--- config.mk ---
export PLATFORM = asap7
export DESIGN_NAME = step_dda_mc
export DESIGN_NICKNAME = d
export VERILOG_FILES = /design/src/rtl/step_dda_mc.sv
export SDC_FILE = /design/constraint.sdc
export NUM_CORES = 1
export LEC_CHECK = 0
export BUFFER_PORTS_ARGS = -buffer_cell BUFx2_ASAP7_75t_R
export CAP_MARGIN = 25
export CORE_MARGIN = 1.2
export CORE_UTILIZATION = 60
export CORNER = WC
export CTS_BUF_LIST = BUFx4_ASAP7_75t_R
export CTS_CLUSTER_SIZE = 25
export DETAILED_ROUTE_END_ITERATION = 12
export PLACE_DENSITY = 0.79
export SYNTH_ARGS = -nofsm -noshare
export SYNTH_HDL_FRONTEND = slang
export SYNTH_SLANG_ARGS = --single-unit
--- constraint.sdc ---
# times in ps, capacitances in fF
create_clock -name clk -period 1010 [get_ports clk]
set_clock_uncertainty 10 [all_clocks]
set_input_delay 50.5 -clock clk [delete_from_list [all_inputs] [get_ports clk]]
set_output_delay 50.5 -clock clk [all_outputs]
set_load 1 [all_outputs]
--- src/rtl/step_dda_mc.sv ---
// Multi-channel DDA step-pulse generator.
// Each channel spreads a commanded number of STEP pulses evenly over one
// fixed control period of SLOTS slots, with a single-entry command buffer
// so consecutive periods run back to back without gaps.
module step_dda_mc #(
  parameter int NCH      = 3,
  parameter int NW       = 7,
  parameter int SLOTS    = 50,
  parameter int HALF_DIV = 200,
  localparam int CHW     = (NCH > 1) ? $clog2(NCH) : 1
) (
  input  logic           clk,
  input  logic           rst_n,
  input  logic           wr,
  input  logic [CHW-1:0] wr_ch,
  input  logic           wr_dir,
  input  logic [NW-1:0]  wr_mag,
  output logic [NCH-1:0] pulse,
  output logic [NCH-1:0] dir,
  output logic [NCH-1:0] busy,
  output logic [NCH-1:0] full,
  output logic [NCH-1:0] ovf
);

  // Accumulator holds values below 2*SLOTS; magnitude is at most SLOTS.
  localparam int AW = $clog2(2 * SLOTS);
  localparam int MW = $clog2(SLOTS + 1);
  localparam int PW = $clog2(2 * HALF_DIV);
  localparam int SW = (SLOTS > 1) ? $clog2(SLOTS) : 1;

  typedef enum logic {ST_IDLE, ST_RUN} state_t;

  logic          wr_q, wr_d;
  logic          wr_ev;
  logic [MW-1:0] mag_c;

  // Registered copy of the write strobe; preset high so a strobe held
  // through reset release is not mistaken for a fresh command.
  always_comb wr_d = wr;

  // Write-strobe history register.
  always_ff @(posedge clk) begin
    if (!rst_n) wr_q <= 1'b1;
    else        wr_q <= wr_d;
  end

  assign wr_ev = wr & ~wr_q;

  // Clamp the commanded step count to one pulse per slot.
  always_comb mag_c = (int'(wr_mag) > SLOTS) ? MW'(SLOTS) : MW'(wr_mag);

  for (genvar gi = 0; gi < NCH; gi++) begin : g_ch
    state_t        state_q, state_d;
    logic [AW-1:0] acc_q, acc_d;
    logic [MW-1:0] mag_q, mag_d;
    logic [MW-1:0] bmag_q, bmag_d;
    logic          bdir_q, bdir_d;
    logic          dir_q, dir_d;
    logic [PW-1:0] ph_q, ph_d;
    logic [SW-1:0] slot_q, slot_d;
    logic          fire_q, fire_d;
    logic          full_q, full_d;
    logic          ovf_q, ovf_d;
    logic          pulse_q, pulse_d;
    logic          ev;
    logic          slot_end, period_end;
    logic          ld_new, ld_buf;
    logic [AW:0]   sum_new, sum_buf, sum_run, sum_ld;

    assign ev         = wr_ev && (wr_ch == CHW'(gi));
    assign slot_end   = (state_q == ST_RUN) && (ph_q == PW'(2 * HALF_DIV - 1));
    assign period_end = slot_end && (slot_q == SW'(SLOTS - 1));

    // First DDA step of a period starts from SLOTS/2 to centre the pulses.
    assign sum_new = (AW + 1)'(SLOTS / 2) + (AW + 1)'(mag_c);
    assign sum_buf = (AW + 1)'(SLOTS / 2) + (AW + 1)'(bmag_q);
    assign sum_run = {1'b0, acc_q} + (AW + 1)'(mag_q);

    // Channel sequencing: load/queue/overwrite decisions, slot timebase
    // and the DDA step evaluated as each slot begins.
    always_comb begin
      state_d = state_q;
      acc_d   = acc_q;
      mag_d   = mag_q;
      bmag_d  = bmag_q;
      bdir_d  = bdir_q;
      dir_d   = dir_q;
      ph_d    = ph_q;
      slot_d  = slot_q;
      fire_d  = fire_q;
      full_d  = full_q;
      ovf_d   = 1'b0;
      ld_new  = 1'b0;
      ld_buf  = 1'b0;
      sum_ld  = sum_new;

      if (state_q == ST_IDLE) begin
        ld_new = ev;
      end else if (period_end) begin
        // A write landing on the boundary is taken as a fresh command,
        // never as an overwrite.
        if (full_q) begin
          ld_buf = 1'b1;
          if (ev) begin
            bmag_d = mag_c;
            bdir_d = wr_dir;
          end else begin
            full_d = 1'b0;
          end
        end else if (ev) begin
          ld_new = 1'b1;
        end else begin
          state_d = ST_IDLE;
          fire_d  = 1'b0;
          ph_d    = '0;
          slot_d  = '0;
        end
      end else begin
        ph_d = slot_end ? '0 : ph_q + 1'b1;
        if (slot_end) begin
          slot_d = slot_q + 1'b1;
          fire_d = (sum_run >= (AW + 1)'(SLOTS));
          acc_d  = fire_d ? AW'(sum_run - (AW + 1)'(SLOTS)) : AW'(sum_run);
        end
        if (ev) begin
          bmag_d = mag_c;
          bdir_d = wr_dir;
          full_d = 1'b1;
          ovf_d  = full_q;
        end
      end

      if (ld_new || ld_buf) begin
        state_d = ST_RUN;
        mag_d   = ld_buf ? bmag_q : mag_c;
        dir_d   = ld_buf ? bdir_q : wr_dir;
        ph_d    = '0;
        slot_d  = '0;
        sum_ld  = ld_buf ? sum_buf : sum_new;
        fire_d  = (sum_ld >= (AW + 1)'(SLOTS));
        acc_d   = fire_d ? AW'(sum_ld - (AW + 1)'(SLOTS)) : AW'(sum_ld);
      end

      // Firing slots are low for the first half and high for the second,
      // so STEP is always low at slot and period boundaries.
      pulse_d = (state_d == ST_RUN) && fire_d && (ph_d >= PW'(HALF_DIV));
    end

    // Channel state registers.
    always_ff @(posedge clk) begin
      if (!rst_n) begin
        state_q <= ST_IDLE;
        acc_q   <= '0;
        mag_q   <= '0;
        bmag_q  <= '0;
        bdir_q  <= 1'b0;
        dir_q   <= 1'b0;
        ph_q    <= '0;
        slot_q  <= '0;
        fire_q  <= 1'b0;
        full_q  <= 1'b0;
        ovf_q   <= 1'b0;
        pulse_q <= 1'b0;
      end else begin
        state_q <= state_d;
        acc_q   <= acc_d;
        mag_q   <= mag_d;
        bmag_q  <= bmag_d;
        bdir_q  <= bdir_d;
        dir_q   <= dir_d;
        ph_q    <= ph_d;
        slot_q  <= slot_d;
        fire_q  <= fire_d;
        full_q  <= full_d;
        ovf_q   <= ovf_d;
        pulse_q <= pulse_d;
      end
    end

    assign pulse[gi] = pulse_q;
    assign dir[gi]   = dir_q;
    assign busy[gi]  = (state_q == ST_RUN);
    assign full[gi]  = full_q;
    assign ovf[gi]   = ovf_q;
  end

endmodule

* After elaboration in Yosys (flattened, before gate mapping)
Cells that the tools add are included.
** Word-level totals
- Output and inout bits :: 15
- Register bits :: 124
** Operators by class
- Multiplexer cells :: 136
- Eq/ne operators :: 20
- Add/subtract/negate cells :: 19
- Reduce and logical (&&, ||, !) cells :: 49
- Bitwise logic cells :: 9
- $lt $le $gt $ge :: 10
** Operators with widths (number)
- $mux 9 :: 18
- $mux 6 :: 25
- $mux 7 :: 21
- $mux 1 :: 72
- $sub 7x6->7 const B :: 6
- $add 5x6->7 const A :: 4
- $add 9x1->9 const B :: 3
- $eq 9x9->1 const B :: 3
- $ge 9x8->1 const B :: 3
- $add 7x6->8 :: 3
- $ge 8x6->1 const B :: 3
- $reduce_bool 2->1 :: 12
- $ge 7x6->1 const B :: 3
- $add 6x1->6 const B :: 3
- $eq 6x6->1 const B :: 3
- $ne 2x2->1 const B :: 9
- $logic_and 1x1->1 :: 15
- $reduce_and 2->1 :: 6
- $reduce_and 4->1 :: 3
- $reduce_or 4->1 :: 3
- $reduce_and 3->1 :: 3
- $not 1->1 :: 8
- $gt 7x6->1 const B :: 1
- $ne 2x1->1 const B :: 3
- 6 further kinds :: 10

* Longest topological paths before layout
Gate-level depths: netlist of run 1.
- Depth in word-level cells :: 11
- Depth in mapped cells :: 16
- Gate-level depth less buffers :: 15

* Least setup slack after synthesis of run 1
No wires, ideal clock.
- Path type :: flip-flop to flip-flop
- Start :: reg g_ch[1].mag_q[0]
- End :: reg g_ch[1].pulse_q
- Path slack :: 213.0 ps
- Data required time :: 992.1 ps
- Stages on the path, launching flop included :: 16
- Arrival :: 779.1 ps
- Path buffers :: 3
- Setup time :: 7.9 ps
- Path through :: DFFHQNx1 > OR2x2 > BUFx2 > MAJx2 > MAJx2 > MAJx2 > MAJx2 > FAx1 > INVx1 > AOI211x1 > OR3x1 > AO221x1 > OA211x2 > BUFx6f > OA211x2 > BUFx6f
** On the way
- Longest elaborated chain between the ends :: 8
** RTL lines
- start: declaration :: line 55 : logic [MW-1:0] mag_q, mag_d;
- start signal: assignment :: line 167 : mag_q <= mag_d;
- $add 7x6->8 :: line 77 : assign sum_run = {1'b0, acc_q} + (AW + 1)'(mag_q);
- $ge 8x6->1 :: line 122 : fire_d = (sum_run >= (AW + 1)'(SLOTS));
- $mux 1 :: line 120 : if (slot_end) begin
- $mux 1 :: line 99 : end else if (period_end) begin
- $mux 1 :: line 97 : if (state_q == ST_IDLE) begin
- $mux 1 :: line 133 : if (ld_new || ld_buf) begin
- $logic_and 1x1->1 (2 in series) :: line 146 : pulse_d = (state_d == ST_RUN) && fire_d && (ph_d >= PW'(HALF_DIV));
- end signal: assignment :: line 176 : pulse_q <= pulse_d;
- end: declaration :: line 64 : logic pulse_q, pulse_d;
No other way between the ends.
A chain may end at the register's enable or synchronous reset.

* Final worst setup path of run 1
- Start :: reg g_ch[2].mag_q[0]
- End :: reg g_ch[2].acc_q[3]
** On the way
- Longest elaborated chain between the ends :: 7
- Elaborated cells between the ends (all ways) :: 8
** RTL lines
- start: declaration :: line 55
- start signal: assignment :: line 167
- $add 7x6->8 (*) :: line 77
- $sub 7x6->7 / $ge 8x6->1 (equally long branches) :: line 123, 122
- $mux 7 (*) :: line 123 : acc_d = fire_d ? AW'(sum_run - (AW + 1)'(SLOTS)) : AW'(sum_run);
- $mux 7 (*) :: line 120
- $mux 7 (*) :: line 99
- $mux 7 (*) :: line 97
- $mux 7 (*) :: line 133
- end signal: assignment :: line 153 : acc_q <= '0;
- end signal: assignment :: line 166 : acc_q <= acc_d;
- end: declaration :: line 54 : logic [AW-1:0] acc_q, acc_d;
Mark *: on every way between the ends. The rest lies on a longest branch, timed or not. The select of a mux whose other input is x is not followed.

==> results of run 1 <==
[logic make-up after synthesis]
| group | count (synthesis) | synth area share (%) |
|---|---|---|
| xor gates and xnor gates | 44 | 5.654 |
| AOI/OAI and AO/OA | 272 | 26.07 |
| and+or+nand+nor | 371 | 27.37 |
| buffers and inverters | 191 | 9.509 |
| DFF | 124 | 28.97 |
| adders and majority gates | 18 | 2.418 |
[where the power goes]
group	switching (W)	internal [W]
Clock	0.0000437	0.0000301
Sequential	0.00000127	0.000115
Combinational	0.0000123	0.00000985
Total	0.0000572	0.000155
[stage by stage]
step           worst slack [ps]  hold slack [ps]  cell area [sq um]  total power [W]  instances
3_5_place_dp              227.3            76.23              122.0        0.0001448       1049
4_1_cts                   221.6            15.87              125.3        0.0002152       1083
6_report                  219.1            18.55              125.3        0.0002143       1083
5_1_grt                   192.1            11.94              125.3        0.0002202       1083
2_1_floorplan             213.0            57.48              124.8        0.0001420       1020
3_3_place_gp              240.1            76.32              122.0        0.0001447       1049
[critical path, delay by kind of cell, from the launching register on]
kind / cells / cell delay (ps)
flip-flops: 1 / 103
AO/OA/AOI/OAI: 4 / 177
adder cells (fa/ha/maj): 5 / 292
buffers and inverters: 2 / 51
AND/OR/NAND/NOR: 3 / 135
[state kept, by name, summed over array words and instances, names as in the netlist]
| signal | cells |
|---|---|
| g_ch.state_q | 3 |
| g_ch.acc_q | 21 |
| g_ch.bmag_q | 18 |
| g_ch.bdir_q | 3 |
| g_ch.mag_q | 18 |
| g_ch.pulse_q | 3 |
| g_ch.fire_q | 3 |
| g_ch.ovf_q | 3 |
| g_ch.ph_q | 27 |
| wr_q | 1 |
| g_ch.full_q | 3 |
| g_ch.dir_q | 3 |
| g_ch.slot_q | 18 |
[cells in the mapped netlist, types with 16 or more instances]
| cell | count | area, sq um |
|---|---|---|
| AND2x2_ASAP7_75t_R | 49 | 4.287 |
| AND3x1_ASAP7_75t_R | 58 | 5.074 |
| AO21x1_ASAP7_75t_R | 50 | 4.374 |
| AOI211x1_ASAP7_75t_R | 17 | 2.974 |
| AOI21x1_ASAP7_75t_R | 25 | 2.916 |
| BUFx2_ASAP7_75t_R | 97 | 7.071 |
| DFFHQNx1_ASAP7_75t_R | 124 | 36.16 |
| INVx1_ASAP7_75t_R | 85 | 3.718 |
| NAND2x1_ASAP7_75t_R | 100 | 8.748 |
| NOR2x1_ASAP7_75t_R | 34 | 2.974 |
| OA211x2_ASAP7_75t_R | 66 | 7.698 |
| OA21x2_ASAP7_75t_R | 46 | 4.695 |
| OAI21x1_ASAP7_75t_R | 30 | 3.499 |
| OR2x2_ASAP7_75t_R | 28 | 2.449 |
| OR3x1_ASAP7_75t_R | 49 | 4.287 |
| OR4x1_ASAP7_75t_R | 20 | 2.041 |
| XNOR2x2_ASAP7_75t_R | 28 | 4.491 |
| XOR2x2_ASAP7_75t_R | 16 | 2.566 |
[cell type report]
| type | count | area share (%) |
|---|---|---|
| Clock buffer | 19 | 1.548 |
| Clock inverter | 12 | 0.8961 |
| Inverter | 85 | 2.979 |
| Multi-Input combinational cell | 705 | 61.28 |
| Sequential cell | 124 | 28.86 |
| Tap cell | 104 | 2.421 |
| Timing Repair Buffer | 34 | 2.013 |
[layout by cell type, fill, tap and decap left out, types with 16 or more instances in the layout]
master	instances
BUFx4_ASAP7_75t_R	19
OR4x1_ASAP7_75t_R	20
AND2x2_ASAP7_75t_R	49
OA21x2_ASAP7_75t_R	46
OR2x2_ASAP7_75t_R	28
XOR2x2_ASAP7_75t_R	16
NOR2x1_ASAP7_75t_R	34
BUFx2_ASAP7_75t_R	33
OAI21x1_ASAP7_75t_R	30
AO21x1_ASAP7_75t_R	50
OR3x1_ASAP7_75t_R	49
XNOR2x2_ASAP7_75t_R	28
AOI21x1_ASAP7_75t_R	25
INVx1_ASAP7_75t_R	84
NAND2x1_ASAP7_75t_R	100
AOI211x1_ASAP7_75t_R	17
DFFHQNx1_ASAP7_75t_R	124
OA211x2_ASAP7_75t_R	66
AND3x1_ASAP7_75t_R	58
[path summary, 6_finish.rpt]
check / from / cells after the start / end / slack (ps)
worst min register to register: g_ch[2].dir_q$_SDFFE_PN0P_ / 1 / g_ch[2].dir_q$_SDFFE_PN0P_ / 77
worst max register to register: g_ch[2].mag_q[0]$_SDFFE_PN0P_ / 14 / g_ch[2].acc_q[3]$_SDFFE_PN0P_ / 219
worst max-delay path: g_ch[2].mag_q[0]$_SDFFE_PN0P_ / 14 / g_ch[2].acc_q[3]$_SDFFE_PN0P_ / 219
worst min-delay path: wr_dir / 3 / g_ch[2].bdir_q$_SDFFE_PN0P_ / 19
[timing repair]
action,CTS,global route
hold endpoints to repair,4,0
hold buffers,3,0
endpoints found under the setup margin,0,0
[metal layers]
metal / up-vias / GRT usage (%)
M1: 3389 / -
M2: 4678 / 22.00
M3: 380 / 20.45
M4: 39 / 2.301
M5: 0 / 1.940
M6: 0 / 0
M7: - / 0
==> impl.org, run 1 <==
** Status
- The run finished with clean final reports.

** Worst setup path
- Traced cell by cell, the critical path runs through OR2x2 -> MAJx2 -> MAJx2 -> MAJx2 -> MAJx2 -> INVx1 -> FAx1 -> INVx1 -> OA211x2 -> NOR2x1 -> OR3x1 -> AO21x1 -> OA211x2 -> OA21x2.
- Startpoint type of the worst setup path :: flop
- Critical path start-end classification :: reg -> reg
- Required time worst endpoint :: about 1100 ps
- Counting stages on the worst path, the most repeated cell is MAJx2_ASAP7_75t_R.
- The slowest stage of the critical path belongs to the cell FAx1_ASAP7_75t_R.
- Of all nets on the critical path, the largest fanout is 4.
- At the worst endpoint, the arrival time is between 800 and 900 ps.
- The largest single stage delay on the critical path is between 100 and 150 ps.
- STA classifies the critical path endpoint as a flop.

** Detailed routing
- For this run, design rule violations remaining after detail routing come to 0.
- After detailed routing, the wire length on M2 is between 800 and 900 um.
- Number of vias after detailed routing :: 8486
- After the first detailed-routing iteration, the DRC count stood at roughly 240.
- M3 routed WL :: about 1200 um
- Routed vias/inst :: between 7 and 8
- Before antenna repair, the detailed router went through 4 iterations.
- Detail Route M4 WL :: 175 um
- Dividing the detail-routed wire length by the instance count gives between 2 and 2.5 um.
- Once detail routing completed, the nets flagged for antenna violations numbered 0.
- In this run the top signal layer used is M5.
- After detailed routing, the total wire length is roughly 2200 um.

** Power and ir drop
- For this design the static power due to leakage is around 1700 nW.
- Areal power density over the cells :: 1711 nW/um^2
- Across the VDD grid, the largest voltage drop is 796.0 uV.

** Timing
- Max-slew violation count :: 0
- Unrepaired setup endpoints after global routing :: no
- Setup violations remaining at the end of the flow were counted as 0.
- Worst slew pin tran :: roughly 240 ps
- Slew margin rel. :: roughly a quarter
- Summed over all failing endpoints, the final setup total negative slack is 0 ps.
- Of the available clock period, the critical path in the final layout requires roughly 80%.
- After layout, the minimum clock period comes to slightly below 800 ps.
- The hold violation count in the final report was 0.
- Derived from the worst setup path, the maximum achievable clock frequency is approximately 1.3 GHz.

** Die
- Initial cell density of the core :: between 60% and 70%
- From bottom edge to top edge, the die measures between 15 and 20 um.
- The die is around 17 um wide.
- The die covers between 200 and 300 sq um.
- Number of I/O pins :: 28
- Row generation in the floorplan step produced 52 rows.
- Total core area :: slightly above 200 sq um

** Finish
- The multi-input combinational cells in the finished layout cover a total of 76.78 sq um.
- Fill count :: approximately 1100
- Once layout is complete, the utilization of the core stands at ~62%.
- From synthesis to final layout, the design area changed by 0.3854%.
- Count of nets after finishing :: between 900 and 1000
- N_diodes :: 0
- Share of post-route cells with drive strength above 1 :: about a third
- Summing all flip-flop and latch instances after layout gives between 30 and 40 sq um.

** Synth
- For this run, the number of Yosys warnings is 1.
- Sequential cells were found to cover 28.97% of the synthesized design area.
- The number of different library cells used by synthesis comes to 38.
- For this run, the leading register cell type out of synthesis is DFFHQNx1_ASAP7_75t_R.
- Each instance of the synthesized netlist takes up on average 0.1224 sq um.
- Of all flip-flops after synthesis, the portion carrying an async set or reset was 0%.
- The number of nets handed over by synthesis was approximately 1000.
- Mapped cell area :: 124.8 sq um
- Synthesized instance count :: 1020
- Register bit count reported by yosys :: roughly 120

** Placement
- Buffers placed on the I/O ports in this run total 27.
- Post-detailed-placement half-perimeter wirelength :: about 1600 um
- Global placer's final weighted congestion :: around 0.57

** Global route
- Entering global routing, the biggest net connects 75 pins.
- Wire length of the first global-routing pass :: roughly 3600 um
- Global routing finished with a remaining overflow of 0.
- Aggregate global-route resource usage :: roughly 9.7%
- The number of global-route vias before repair is 7779.

** Clock tree
- CTS tree :: done
- The number of gates resized after CTS was 0.
- In this run the number of H-tree levels came out at 4.
- Clock-pin slew was measured on the worst setup and hold paths at roughly 36 ps.
- For this design, the sink count on the clock tree is around 120.
- Worst-Skew Late Latency :: 111 ps
- Total clock buffers created by CTS :: 17
- Number of setup buffers added after CTS :: 0
- Maximum number of buffers from clock root to sink :: 2
- CTS root buf :: BUFx4_ASAP7_75t_R

** Job
- Max cap viols :: 0

** Hold path
- Worst min path class :: in -> reg
(Power assumes the default switching activity.)
==> run 2: changes to the inputs <==
- ABC_AREA: unset -> 1
- CORE_UTILIZATION: 60 -> 58
- PLACE_DENSITY: 0.79 -> 0.8
- clock period: 1010 -> 720 ps (I/O delays scaled with it)
==> impl.org, run 2 <==
** Synth
- Summed over its instances, the top area cell type makes up between 20% and 30% of the synthesized netlist area.
- After synthesis, flip-flops and latches occupy a little over a quarter of the total area.
- Counting instances in the post-synthesis netlist gives the leading cell types as INVx1_ASAP7_75t_R (153), DFFHQNx1_ASAP7_75t_R (124), NOR2x1_ASAP7_75t_R (115).
- Summed over all instances, the cell type with the most area after synthesis is DFFHQNx1_ASAP7_75t_R.
- Async set or reset register ratio after synthesis :: 0%
- After technology mapping, the gate count stands at about 1100.
- For this run, the leading register cell type out of synthesis is DFFHQNx1_ASAP7_75t_R.
- Synth area leaders :: DFFHQNx1_ASAP7_75t_R (27%), NOR2x1_ASAP7_75t_R (7.6%), NAND2x1_ASAP7_75t_R (6.6%)
- In this run, distinct cell masters in the synthesized netlist total around 40.
- Number of warning messages in the yosys log :: 1
- Dividing the synthesized area by the synthesized cell count gives 0.1188 sq um.
- In the post-synthesis netlist, the cell with the most instances is INVx1_ASAP7_75t_R.
- Register bit count reported by yosys :: between 100 and 150
- After synthesis the cells add up to ~130 sq um.
- Counting every net in the synthesized netlist gives approximately 1100.

** Placement
- At the end of routability-driven placement, the weighted congestion stood at approximately 0.6.
- Post-detailed-placement half-perimeter wirelength :: ~1800 um
- Input and output buffers added on the ports amount to 27.
- Timing analysis after detailed placement gives a worst setup slack of roughly 14 ps.

** Timing
- Hold violation count in the final report :: 0
- The number of slew-limit violations in the final report was 0.
- In the final timing run, aggregate negative setup slack is 0 ps.
- Max Clk Rate :: between 1 and 1.5 GHz
- Fin worst setup slack :: 16.51 ps
- Unrepaired setup endpoints after global routing :: yes
- For the finished layout, the period the worst path requires is between 700 and 800 ps.
- Worst slew pin tran :: between 150 and 200 ps
- Minimum hold slack :: slightly below 7 ps
- Setup violations remaining at the end of the flow were counted as 0.
- Final cycle utilization of the critical path :: between 90% and 100%
- Headroom to the max-slew limit came out at roughly two fifths.

** Finish
- N_diodes :: 0
- Area of the multi-input gates :: between 80 and 90 sq um
- Top Registers :: g_ch.ph_q x27, g_ch.acc_q x21
- Fill count :: around 1200
- Relative to the synthesized area, the layout overhead comes to 4.423%.
- Most flop-heavy register :: g_ch.ph_q
- Leaving out fill and tap cells, the most frequent cell in the layout is INVx1_ASAP7_75t_R.
- Largest register FFs :: 27
- Leaving out fill and tap cells, the most frequent cells in the layout are INVx1_ASAP7_75t_R (152), DFFHQNx1_ASAP7_75t_R (124), NOR2x1_ASAP7_75t_R (115).
- At the end of the flow, the number of nets in the layout was ~1200.
- Of the cells placed in the final design, the portion with a size suffix greater than 1 is between 20% and 30%.
- Across the whole layout, storage elements account for approximately 36 sq um.

** Global route
- Aggregate global-route resource usage :: a little under a tenth
- M2 Usage GRT :: between 20% and 30%
- Wire length of the first global-routing pass :: about 3800 um
- Overflow left after global routing :: 0
- The number of global-route vias before repair was 8348.
- After global routing, the most crowded layer is M2.
- M3 demand-to-capacity share in global routing :: about a fifth
- In the global route stage, M4 resource usage came out at around 2.0%.
- Entering global routing, the biggest net connects 31 pins.

** Clock tree
- Reg clk slew, reported paths :: 37 ps
- Maximum number of buffers from clock root to sink :: 2
- Clock latency on the worst-skew pair, taken at its later pin, is ~110 ps.
- Max H-tree Level :: 4
- Clock tree synthesis selected as its root buffer the cell BUFx4_ASAP7_75t_R.
- Gates resized during post-CTS repair numbered 0.
- TritonCTS built the clock tree.
- Sinks on the clock net :: 124
- Total clock buffers created by CTS :: 17

** Hold path
- In this run the worst hold path is classified as in -> reg.
- Depth of the worst hold-timing path :: 5
- Hold Path Sink :: g_ch[1].pulse_q$_SDFF_PN0_
- The worst hold path begins at wr_ch[0].

** Die
- Initial cell density of the core :: between 50 and 60%
- The floorplan step set the die width to about 18 um.
- Number of I/O pins :: 28
- In this run the standard cell core region covers 223.7 sq um.
- The die covers ~300 sq um.
- Height of the die :: ~18 um
- The floorplan has between 50 and 60 rows.

** Worst setup path
- The startpoint identified for the worst register-to-register timing path is g_ch[0].acc_q[0]$_SDFFE_PN0P_.
- Critical Path Slowest Stage Cell :: FAx1_ASAP7_75t_R
- For this run, the slowest stage of the critical path takes between 90 and 100 ps.
- Sort of element at the end of the critical path :: flop
- Crit-path cells :: OR2x2 -> FAx1 -> INVx1 -> AO21x1 -> AOI22x1 -> FAx1 -> NOR2x1 -> NAND2x1 -> NAND2x1 -> INVx1 -> NOR2x1 -> NOR2x1 -> AOI21x1 -> OAI21x1 -> AOI21x1
- Setup slack on the worst reg-to-reg path comes out at roughly 17 ps.
- By startpoint and endpoint, the worst setup path is classified as reg -> reg.
- For the worst flop-to-flop path, the logic depth is 15.
- Required time worst endpoint :: 796 ps
- Startpoint type of the worst setup path :: flop
- In this run the critical register-to-register path is captured at g_ch[0].acc_q[2]$_SDFFE_PN0P_.
- Biggest fanout along the worst timing path :: 4
- Arrival @ worst endpoint :: 779 ps
- Cell with the most instances on the worst path :: NOR2x1_ASAP7_75t_R

** Detailed routing
- Routed vias/inst :: between 7 and 8
- 1st-pass router iterations :: 4
- DRC violations left :: 0
- Wire length per cell :: about 1.8 um
- The final route contains 8932 vias.
- Total Routed Length :: ~2300 um
- The detail route stage leaves a number of antenna-violating nets equal to 0.
- After the first detailed-routing iteration, the DRC count stood at between 100 and 150.

** Power and ir drop
- LEAKAGE :: 1762 nW
- Dividing total power by cell area gives a power density of between 2000 and 2500 nW/um^2.
- Summing internal, switching and leakage power gives 0.0003157 W.
- IR drop worst, VDD :: 930.6 uV

** Status
- The flow ran to the end, and the final reports show no timing, DRC or antenna violations.

** Job
- Across the run, the number of max-cap violations was 0.
==> run 2: critical path, delay by kind of cell, from the launching register on <==
kind / cells / cell delay, ps
AOI/OAI and AO/OA: 5 / 144
buffers and inverters: 2 / 63
and+or+nand+nor: 6 / 220
adders and majority gates: 2 / 144
DFF: 1 / 94
==> run 2: logic make-up after synthesis <==
family | after synthesis | share of synthesized area [%]
simple gates | 396 | 29.89
compound gates | 320 | 26.31
buf+inv | 219 | 8.902
flops | 124 | 27.15
xor+xnor | 52 | 6.263
fa+ha+maj | 10 | 1.478
==> run 2: layout make-up <==
| cell class | instances | area share, % |
|---|---|---|
| Clock buffer | 18 | 1.321 |
| Clock inverter | 14 | 0.8493 |
| Inverter | 162 | 5.211 |
| Multi-Input combinational cell | 778 | 61.24 |
| Sequential cell | 124 | 26.00 |
| Tap cell | 110 | 2.307 |
| Timing Repair Buffer | 58 | 3.072 |
==> run 2: report_power, final <==
group	internal [W]	switching [W]
Clock	0.0000424	0.0000675
Sequential	0.000162	0.00000147
Combinational	0.0000159	0.0000248
Total	0.000220	0.0000938
==> run 2: metrics by stage <==
stage / std cells / cell area [sq um] / util [%]
after floorplan: 1121 / 133.2 / -
after global routing: 1264 / 139.0 / 62.15
after detailed placement: 1213 / 134.6 / 60.17
after global placement: 1213 / 134.6 / 60.17
after CTS: 1255 / 138.4 / 61.84
final: 1264 / 139.0 / 62.15
==> run 2: timing repair <==
action	in CTS	in global routing
hold buffers	10	3
hold endpoints to repair	14	3
setup buffers	0	6
setup endpoints to repair	0	3
==> run 2: worst max-delay path by stage <==
stage	start	endpoint	slack, ps	cells after the start
floorplan	g_ch[0].mag_q[0]$_SDFFE_PN0P_	g_ch[0].acc_q[2]$_SDFFE_PN0P_	37	16
global placement	g_ch[0].mag_q[0]$_SDFFE_PN0P_	g_ch[0].acc_q[2]$_SDFFE_PN0P_	34	15
detailed placement	g_ch[0].mag_q[0]$_SDFFE_PN0P_	g_ch[0].acc_q[2]$_SDFFE_PN0P_	14	15
CTS	g_ch[0].mag_q[0]$_SDFFE_PN0P_	g_ch[0].acc_q[2]$_SDFFE_PN0P_	6	15
global route	g_ch[0].acc_q[0]$_SDFFE_PN0P_	g_ch[0].acc_q[2]$_SDFFE_PN0P_	-15	16
finish	g_ch[0].acc_q[0]$_SDFFE_PN0P_	g_ch[0].acc_q[2]$_SDFFE_PN0P_	17	15
==> run 2: routing by layer <==
| metal | part of all wire (%) | wire (um) |
|---|---|---|
| M7 | 0 | 0 |
| M6 | 0 | 0 |
| M5 | 1.1 | 26 |
| M4 | 7.6 | 173 |
| M3 | 50 | 1150 |
| M2 | 41 | 932 |
